==> src/rtl/psum_drain_arbiter.sv <==
// Output drain for the PE array: per-row psum FIFOs, round-robin arbitration,
// shift/ReLU/saturate requantisation into one valid/ready stream with statistics.
module psum_drain_arbiter #(
    parameter int NUM_CH     = 3,
    parameter int PSUM_W     = 10,
    parameter int OUT_W      = 8,
    parameter int FIFO_DEPTH = 4,
    parameter int SHIFT_W    = 3,
    localparam int CH_W      = (NUM_CH > 1) ? $clog2(NUM_CH) : 1
) (
    input  logic                       clk,
    input  logic                       nRST,
    input  logic                       clear_i,
    input  logic [NUM_CH*PSUM_W-1:0]   psum_i,
    input  logic [NUM_CH-1:0]          psum_valid_i,
    output logic [NUM_CH-1:0]          ch_full_o,
    input  logic [SHIFT_W-1:0]         shift_i,
    input  logic                       relu_en_i,
    output logic                       out_valid_o,
    input  logic                       out_ready_i,
    output logic [OUT_W-1:0]           out_data_o,
    output logic [CH_W-1:0]            out_ch_o,
    output logic [15:0]                sat_count_o,
    output logic [NUM_CH-1:0]          overflow_o
);

    localparam int PTR_W = (FIFO_DEPTH > 1) ? $clog2(FIFO_DEPTH) : 1;
    localparam int CNT_W = PTR_W + 1;
    localparam logic signed [PSUM_W-1:0] SAT_POS = PSUM_W'((1 << (OUT_W - 1)) - 1);
    localparam logic signed [PSUM_W-1:0] SAT_NEG = -SAT_POS;

    logic [NUM_CH-1:0] not_empty;
    logic [NUM_CH-1:0] pop;
    logic [NUM_CH-1:0] push_ok;
    logic [PSUM_W-1:0] head [NUM_CH];

    logic              grant_valid;
    logic [CH_W-1:0]   grant;
    logic              load;

    logic [CH_W-1:0]   rr_ptr_reg;
    logic              out_valid_reg;
    logic [OUT_W-1:0]  out_data_reg;
    logic [CH_W-1:0]   out_ch_reg;
    logic [15:0]       sat_count_reg;

    // Per-channel FIFO: pointer-plus-count, head read combinationally so a
    // freshly written entry can load on the very next edge.
    genvar gi;
    generate
        for (gi = 0; gi < NUM_CH; gi++) begin : g_ch
            logic [PSUM_W-1:0] mem [FIFO_DEPTH];
            logic [PTR_W-1:0]  wr_ptr_reg;
            logic [PTR_W-1:0]  rd_ptr_reg;
            logic [CNT_W-1:0]  cnt_reg;
            logic              overflow_reg;
            logic [PSUM_W-1:0] din;

            assign din           = psum_i[gi*PSUM_W +: PSUM_W];
            assign not_empty[gi] = (cnt_reg != '0);
            assign ch_full_o[gi] = (cnt_reg == CNT_W'(FIFO_DEPTH));
            assign pop[gi]       = load && (grant == CH_W'(gi));
            // A full FIFO still accepts when the same edge pops it.
            assign push_ok[gi]   = psum_valid_i[gi] && (!ch_full_o[gi] || pop[gi]);
            assign head[gi]      = mem[rd_ptr_reg];
            assign overflow_o[gi] = overflow_reg;

            always_ff @(posedge clk) begin
                if (push_ok[gi] && !clear_i) begin
                    mem[wr_ptr_reg] <= din;
                end
            end

            always_ff @(posedge clk or negedge nRST) begin
                if (!nRST) begin
                    wr_ptr_reg   <= '0;
                    rd_ptr_reg   <= '0;
                    cnt_reg      <= '0;
                    overflow_reg <= 1'b0;
                end else if (clear_i) begin
                    wr_ptr_reg   <= '0;
                    rd_ptr_reg   <= '0;
                    cnt_reg      <= '0;
                    overflow_reg <= 1'b0;
                end else begin
                    if (push_ok[gi]) begin
                        wr_ptr_reg <= wr_ptr_reg + 1'b1;
                    end
                    if (pop[gi]) begin
                        rd_ptr_reg <= rd_ptr_reg + 1'b1;
                    end
                    unique case ({push_ok[gi], pop[gi]})
                        2'b10:   cnt_reg <= cnt_reg + 1'b1;
                        2'b01:   cnt_reg <= cnt_reg - 1'b1;
                        default: cnt_reg <= cnt_reg;
                    endcase
                    if (psum_valid_i[gi] && !push_ok[gi]) begin
                        overflow_reg <= 1'b1;
                    end
                end
            end
        end
    endgenerate

    // Round-robin search starting at the pointer, on pre-push occupancy.
    always_comb begin
        logic [CH_W:0] idx_sum;
        grant_valid = 1'b0;
        grant       = '0;
        idx_sum     = '0;
        for (int i = 0; i < NUM_CH; i++) begin
            idx_sum = {1'b0, rr_ptr_reg} + (CH_W+1)'(i);
            if (idx_sum >= (CH_W+1)'(NUM_CH)) begin
                idx_sum = idx_sum - (CH_W+1)'(NUM_CH);
            end
            if (!grant_valid && not_empty[idx_sum[CH_W-1:0]]) begin
                grant_valid = 1'b1;
                grant       = idx_sum[CH_W-1:0];
            end
        end
    end

    assign load = grant_valid && (!out_valid_reg || out_ready_i);

    logic signed [PSUM_W-1:0] sel_head;
    logic signed [PSUM_W-1:0] shifted;
    logic signed [PSUM_W-1:0] relued;
    logic signed [PSUM_W-1:0] clamped;
    logic                     sat_hit;

    // Symmetric clamp: the most-negative OUT_W code is never emitted.
    always_comb begin
        sel_head = $signed(head[grant]);
        shifted  = sel_head >>> shift_i;
        relued   = (relu_en_i && shifted[PSUM_W-1]) ? '0 : shifted;
        sat_hit  = 1'b0;
        clamped  = relued;
        if (relued > SAT_POS) begin
            clamped = SAT_POS;
            sat_hit = 1'b1;
        end else if (relued < SAT_NEG) begin
            clamped = SAT_NEG;
            sat_hit = 1'b1;
        end
    end

    always_ff @(posedge clk or negedge nRST) begin
        if (!nRST) begin
            rr_ptr_reg    <= '0;
            out_valid_reg <= 1'b0;
            out_data_reg  <= '0;
            out_ch_reg    <= '0;
            sat_count_reg <= '0;
        end else if (clear_i) begin
            rr_ptr_reg    <= '0;
            out_valid_reg <= 1'b0;
            out_data_reg  <= '0;
            out_ch_reg    <= '0;
            sat_count_reg <= '0;
        end else if (load) begin
            out_valid_reg <= 1'b1;
            out_data_reg  <= OUT_W'(clamped);
            out_ch_reg    <= grant;
            rr_ptr_reg    <= (grant == CH_W'(NUM_CH - 1)) ? '0 : grant + 1'b1;
            if (sat_hit && (sat_count_reg != 16'hFFFF)) begin
                sat_count_reg <= sat_count_reg + 1'b1;
            end
        end else if (out_ready_i) begin
            out_valid_reg <= 1'b0;
        end
    end

    assign out_valid_o = out_valid_reg;
    assign out_data_o  = out_data_reg;
    assign out_ch_o    = out_ch_reg;
    assign sat_count_o = sat_count_reg;

endmodule
==> config.mk <==
export PLATFORM = asap7
export DESIGN_NAME = psum_drain_arbiter
export DESIGN_NICKNAME = d
export VERILOG_FILES = /design/src/rtl/psum_drain_arbiter.sv
export SDC_FILE = /design/constraint.sdc
export NUM_CORES = 1
export LEC_CHECK = 0
export ABC_AREA = 1
export BUFFER_PORTS_ARGS = -buffer_cell BUFx2_ASAP7_75t_R
export CORE_MARGIN = 0.75
export CORE_UTILIZATION = 45
export CORNER = WC
export DETAILED_ROUTE_END_ITERATION = 8
export PLACE_DENSITY = 0.71
export SLEW_MARGIN = 20
export SYNTH_ARGS = -nofsm -noshare
export SYNTH_HDL_FRONTEND = slang
export SYNTH_SLANG_ARGS = --single-unit
==> constraint.sdc <==
# times in ps, capacitances in fF
create_clock -name clk -period 830 [get_ports clk]
set_input_delay 83 -clock clk [delete_from_list [all_inputs] [get_ports clk]]
set_output_delay 83 -clock clk [all_outputs]
set_load 5 [all_outputs]
### After elaboration in Yosys (flattened, before gate mapping)

Memories as Yosys holds them, arrays and structs flattened.
Cells that the tools add are included.

| cells by class | value |
|---|---|
| $add $sub $neg | 19 |
| order comparisons | 9 |
| equality and inequality tests | 12 |
| shifts and indexed selects | 1 |
| multiplexer cells | 66 |
| bitwise logic cells | 1 |
| reductions and logical operators | 51 |

Operator list:

| cell | count |
|---|---|
| 16-bit 2-to-1 mux | 3 |
| 2-bit 2-to-1 mux | 23 |
| 8-bit 2-to-1 mux | 4 |
| 10-bit 2-to-1 mux | 3 |
| 1-bit 2-to-1 mux | 23 |
| 2-bit nonzero test | 11 |
| 3-bit nonzero test | 7 |
| 10-bit binary-select mux with 2-bit select | 1 |
| 3-bit case mux with 2 select lines | 3 |
| 1-bit logical AND | 17 |
| 16-bit by 1-bit adder with 16-bit output (second input constant) | 1 |
| 16-bit inequality test (second input constant) | 1 |
| 2-bit by 1-bit adder with 2-bit output (second input constant) | 7 |
| 10-bit by 8-bit greater-than comparator with 1-bit output (second input constant) | 1 |
| 1-bit zero test | 10 |
| 10-bit by 8-bit < comparator with 1-bit output (second input constant) | 1 |
| 10-bit by 3-bit >>> shifter with 10-bit output | 1 |
| 3-bit by 1-bit adder with 3-bit output (second input constant) | 3 |
| 3-bit equality test (second input constant) | 3 |
| 2-bit by 3-bit < comparator with 1-bit output (second input constant) | 3 |
| 3-bit 2-to-1 mux | 3 |
| 3-bit by 1-bit subtractor with 3-bit output (second input constant) | 3 |
| 2-bit by 1-bit equality test with 1-bit output (second input constant) | 4 |
| 2-bit equality test (second input constant) | 4 |
| other kinds (11) | 19 |

| word-level totals | value |
|---|---|
| bits in registers | 53 |
| RAM bits | 120 |
| input bits | 41 |
| output and inout port bits | 33 |
| word-level logic and storage cells | 179 |
| memories kept | 3 |

Memory list:

| memory | words | bits a word | read ports | clocked after memory_dff | wr ports | line | RTL |
|---|---|---|---|---|---|---|---|
| g_ch[0].mem | 4 | 10 | 1 | 0 | 1 | 52 | `logic [PSUM_W-1:0] mem [FIFO_DEPTH];` |
| g_ch[1].mem | 4 | 10 | 1 | 0 | 1 | 52 |  |
| g_ch[2].mem | 4 | 10 | 1 | 0 | 1 | 52 |  |

### Longest topological paths before layout

| depth | value |
|---|---|
| depth after elaboration | 25 |
| depth in mapped cells | 25 |
| gate-level depth less buffers | 22 |

### Worst setup path before layout

Ideal clock, no wire load.

| path | value |
|---|---|
| kind | reg2reg |
| start point | register g_ch[2].cnt_reg[0] |
| end point | register sat_count_reg[5] (netlist: sat_count_o[5]) |
| library setup time | 36.4 ps |
| arrival | 808.6 ps |
| data required time | 793.6 ps |
| path slack | -15.0 ps |
| stages on the path, launching flop included | 21 |
| buffers on the path | 2 |
| clock period less this slack | 845.0 ps |
| cell sequence | DFFASRHQNx1 > NAND2x2 > INVx1 > AOI21x1 > NOR3x1 > NAND2x1 > OAI21x1 > BUFx6f > NOR3x2 > OAI21x1 > NAND2x2 > AND2x4 > INVx3 > AO21x2 > AND2x4 > AOI21x1 > AOI21x1 > NOR2x2 > BUFx12f > OAI21x1 > NAND2x2 |

| between the ends | value |
|---|---|
| word-level cells in the longest chain between the ends | 23 |
| elaborated cells between the ends (all ways) | 33 |
| those cells by class | 2 x order compare; 1 x shift; 18 x mux; 1 x bitwise; 11 x reduce/logical |

RTL lines:

| what | line | RTL |
|---|---|---|
| from (decl) | 55 | `logic [CNT_W-1:0] cnt_reg;` |
| from (signal assigned) | 93 | `2'b10: cnt_reg <= cnt_reg + 1'b1;` |
| from (signal assigned) | 94 | `2'b01: cnt_reg <= cnt_reg - 1'b1;` |
| from (signal assigned) | 95 | `default: cnt_reg <= cnt_reg;` |
| 3-bit nonzero test * | 60 | `assign not_empty[gi] = (cnt_reg != '0);` |
| 1-bit binary-select mux with 2-bit select | 116 | `if (!grant_valid && not_empty[idx_sum[CH_W-1:0]]) begin` |
| 1-bit 2-to-1 mux (implied by the code) | 116 |  |
| 1-bit 2-to-1 mux | 116 |  |
| 1-bit zero test | 116 |  |
| 1-bit logical AND | 116 |  |
| 1-bit 2-to-1 mux | 116 |  |
| 1-bit zero test | 116 |  |
| [7 not listed] | -- |  |
| 1-bit logical AND | 135 | `relued = (relu_en_i && shifted[PSUM_W-1]) ? '0 : shifted;` |
| 10-bit 2-to-1 mux | 135 |  |
| 10-bit by 8-bit < comparator with 1-bit output | 141 | `end else if (relued < SAT_NEG) begin` |
| 1-bit 2-to-1 mux | 141 |  |
| 1-bit 2-to-1 mux | 138 | `if (relued > SAT_POS) begin` |
| 1-bit logical AND | 165 | `if (sat_hit && (sat_count_reg != 16'hFFFF)) begin` |
| 2-bit nonzero test (no line) | -- |  |
| 2-bit AND reduction (no line) * | -- |  |
| to (signal assigned) | 166 | `sat_count_reg <= sat_count_reg + 1'b1;` |
| to (decl) | 45 | `logic [15:0] sat_count_reg;` |

Mark *: on every way between the ends. The rest lies on a longest branch, timed or not. The select of a mux whose other input is x is not followed.
A chain may end at the register's enable or synchronous reset.

### Final worst setup path

| path | value |
|---|---|
| start point | register g_ch[0].cnt_reg[0] |
| end point | register sat_count_reg[0] (netlist: sat_count_o[0]) |

| between the ends | value |
|---|---|
| word-level cells in the longest chain between the ends | 23 |
| elaborated cells between the ends (all ways) | 33 |
| those cells by class | 2 x order compare; 1 x shift; 18 x mux; 1 x bitwise; 11 x reduce/logical |

RTL lines:

| what | line |
|---|---|
| from (decl) | 55 |
| from (signal assigned) | 93 |
| from (signal assigned) | 94 |
| from (signal assigned) | 95 |
| 3-bit nonzero test * | 60 |
| 1-bit binary-select mux with 2-bit select | 116 |
| 1-bit 2-to-1 mux (implied by the code) | 116 |
| 1-bit 2-to-1 mux | 116 |
| 1-bit zero test | 116 |
| 1-bit logical AND | 116 |
| 1-bit 2-to-1 mux | 116 |
| 1-bit zero test | 116 |
| [7 not listed] | -- |
| 1-bit logical AND | 135 |
| 10-bit 2-to-1 mux | 135 |
| 10-bit by 8-bit < comparator with 1-bit output | 141 |
| 1-bit 2-to-1 mux | 141 |
| 1-bit 2-to-1 mux | 138 |
| 1-bit logical AND | 165 |
| 2-bit nonzero test (no line) | -- |
| 2-bit AND reduction (no line) * | -- |

Marked as above.

==> flow_metrics.env <==
export IMPL_via_per_inst=7.06
export IMPL_status="finished, final reports clean"
export IMPL_syn_instance_count=1221
export IMPL_grt_use_total_pct=9.06
export IMPL_cts_htree_levels=4
export IMPL_die_h_um=20.0
export IMPL_rows=68
export IMPL_drc=0
export IMPL_worstMarginPinSlew_ps=241
export IMPL_grt_pass1_vias=9799
export IMPL_ys_async_sr_fraction_pct=30.2
export IMPL_fin_skew_ps=8.76
export IMPL_crit_family="simple AND/OR/NAND/NOR gates"
export IMPL_die_w_um=20.0
export IMPL_largest_reg_flops=120
export IMPL_period_share_pct=98.4
export IMPL_core_um2=339
export IMPL_yosysWarnings=1
export IMPL_synth_commonest_cells="AO21x1 (200), DFFHQNx1 (120), NOR2x1 (119), INVx1 (113), OAI21x1 (111)"
export IMPL_path_cells="NAND3x1, NAND2x2, NAND2x1, NOR2x1, NOR2x1, AOI21x1, BUFx10, NAND3x1, AOI21x1, OAI21x1, BUFx3, AOI21x1, OAI21x1, NAND2x1, OAI21x1, NAND2x1, OAI21x1, AOI21x1, NOR2x2, BUFx6f, OAI21x1, NAND2x1"
export IMPL_wire_per_inst_um=1.92
export IMPL_drv_cap=0
export IMPL_seq_area_frac_synth_pct=35.6
export IMPL_powerDensity_nw_per_um2=8620
export IMPL_clkSinkCount=172
export IMPL_insertion_delay_ps=129
export IMPL_routed_wl_mm=2.96
export IMPL_p_leak_nw=1900
export IMPL_drtPass1Iterations=3
export IMPL_critical_path_class="reg -> reg"
export IMPL_crit_slowest_cell="DFFASRHQNx1"
export IMPL_drt_iter0_drc=141
export IMPL_dp_hpwl_mm=2.14
export IMPL_nets=1436
export IMPL_syn_area_um2=154
export IMPL_crit_path_end_kind="register"
export IMPL_critPathMaxFanout=7
export IMPL_grt_start_max_net_pins=29
export IMPL_area_growth_pct=12.9
export IMPL_crit_buf_inv=3
export IMPL_arrival_ps=912
export IMPL_start_kind="register"
export IMPL_final_core_util_pct=51.2
export IMPL_post_place_ws_ps=7.69
export IMPL_hold_path_class="in -> reg"
export IMPL_clock_path_buffers=2
export IMPL_max_stage_delay_ps=118
export IMPL_fin_crit_ps=817
export IMPL_io_pins=74
export IMPL_synthTopCellsByArea="DFFHQNx1 (23%), DFFASRHQNx1 (13%), AO21x1 (11%)"
export IMPL_overflow=0
export IMPL_ant_nets=0
export IMPL_setup_viol=0
export IMPL_synth_avg_cell_area_um2=0.126
export IMPL_synthFlopType="DFFHQNx1"
export IMPL_drv_slew=0
export IMPL_synth_most_common_cell="AO21x1"
export IMPL_finalWorstSetupSlack_ps=13.5
export IMPL_reg2reg_depth=22
export IMPL_fmax_mhz=1220
export IMPL_cp_num_cells=22
export IMPL_required_ps=925
export IMPL_clock_root_buffer="BUFx4"
export IMPL_cts_buffers=17
export IMPL_rsz0062_at_grt="true"
export IMPL_crit_top_cell="OAI21x1"
export IMPL_grt_pass1_wl_mm=4.79
export IMPL_path_clk_slew_ps=26
export IMPL_antenna_cells=0
export IMPL_hold_viol=0
export IMPL_synth_top_area_share_pct=22.8
export IMPL_cts_tree="built"
export IMPL_die_area_um2=399
export IMPL_hold_path_depth=3
export IMPL_drive_above_1_share_pct=24.7
export IMPL_synth_distinct_cells=45
export IMPL_port_buffers=73
export IMPL_ir_worst_vdd_mv=3.36
export IMPL_gp_congestion=0.567
export IMPL_ys_ff_latch=172
export IMPL_vias=10900
export IMPL_slew_headroom_pct=24.7
export IMPL_yosysTopAreaCell="DFFHQNx1"
export IMPL_start_util_pct=45.3
## what timing repair did
action / CTS / global route
setup endpoints to repair: 0 / 22
gates resized for setup: 0 / 25
hold buffers: 33 / 0
setup buffers: 0 / 17
endpoints found under the hold margin: 144 / 0
## cell type report
cell class	instances	area (µm²)
clock buffers	27	5.35
clock inverters	5	0.452
fillers	1815	166
inverters	121	5.69
multi-input cells	849	86.2
flip-flops and latches	172	54.7
well taps	136	3.97
tie cells	52	2.27
repair buffers	182	14.8
## cells in the final DEF (no fill, tap or decap), types with 12 or more instances in the layout
cell,instances
AO21x1,200
DFFHQNx1,120
AND2x2,42
BUFx2,150
DFFASRHQNx1,52
NAND2x1,96
NAND2x2,14
NOR2x1,119
OAI21x1,111
BUFx10,20
OA21x2,52
INVx1,111
AND3x1,41
TIEHIx1,52
AOI21x1,99
BUFx3,15
NOR3x1,12
NAND3x1,17
## per-stage QoR
step                instance area (µm²)  setup TNS, ps  hold slack, ps  power, mW  std cells
floorplan                           156         -0.534            54.8       1.17       1272
global placement                    163              0            82.6       1.26       1457
detailed placement                  163              0            83.9       1.26       1457
CTS                                 171              0            7.82       1.44       1522
global route                        173           -112            2.79       1.56       1544
finish                              173              0            11.6       1.49       1544
## layer usage
layer | global-route usage, % | wire, µm | vias to the layer above
M3 | 18.1 | 1480 | 465
M4 | 1.71 | 200 | 60
M5 | 2.04 | 53 | 0
M1 | - | - | 4355
M2 | 22.2 | 1230 | 6022
M7 | 0 | 0 | -
M6 | 0 | 0 | 0
## final timing paths
path	endpoint	start	slack, ps
hold reg to reg	out_data_o[0]$_DFFE_PN0P_	out_data_o[0]$_DFFE_PN0P_	83
max in group asynchronous	sat_count_o[15]$_DFFE_PN0P_	nRST	729
hold / removal	g_ch[1].overflow_reg$_DFFE_PN0P_	psum_valid_i[1]	12
min in group asynchronous	out_data_o[1]$_DFFE_PN0P_	nRST	39
setup / recovery	sat_count_o[0]$_DFFE_PN0P_	g_ch[0].cnt_reg[0]$_DFFE_PN0P_	13
setup reg to reg	sat_count_o[0]$_DFFE_PN0P_	g_ch[0].cnt_reg[0]$_DFFE_PN0P_	13
## power by group
part           switching (mW)  total, mW  internal [mW]
Sequential             0.0546      0.371          0.316
Clock                  0.0726      0.179          0.106
Combinational           0.531      0.944          0.412
## worst register-to-register path: cells and delay by family (launching register included)
kind	cells	stage delay [ps]
buffers and inverters	3	133
AO/OA/AOI/OAI	9	249
AND/OR/NAND/NOR	10	283
flip-flops	1	118
## logic make-up after synthesis
kind of cell           after synthesis  share of synthesized area [%]
flip-flops                         172                           35.6
XOR/XNOR                             7                          0.750
other                                1                         0.0285
AND/OR/NAND/NOR                    366                           23.4
AO/OA/AOI/OAI                      476                           32.0
buffers and inverters              199                           8.24
Power figures use the tool's default switching activity.
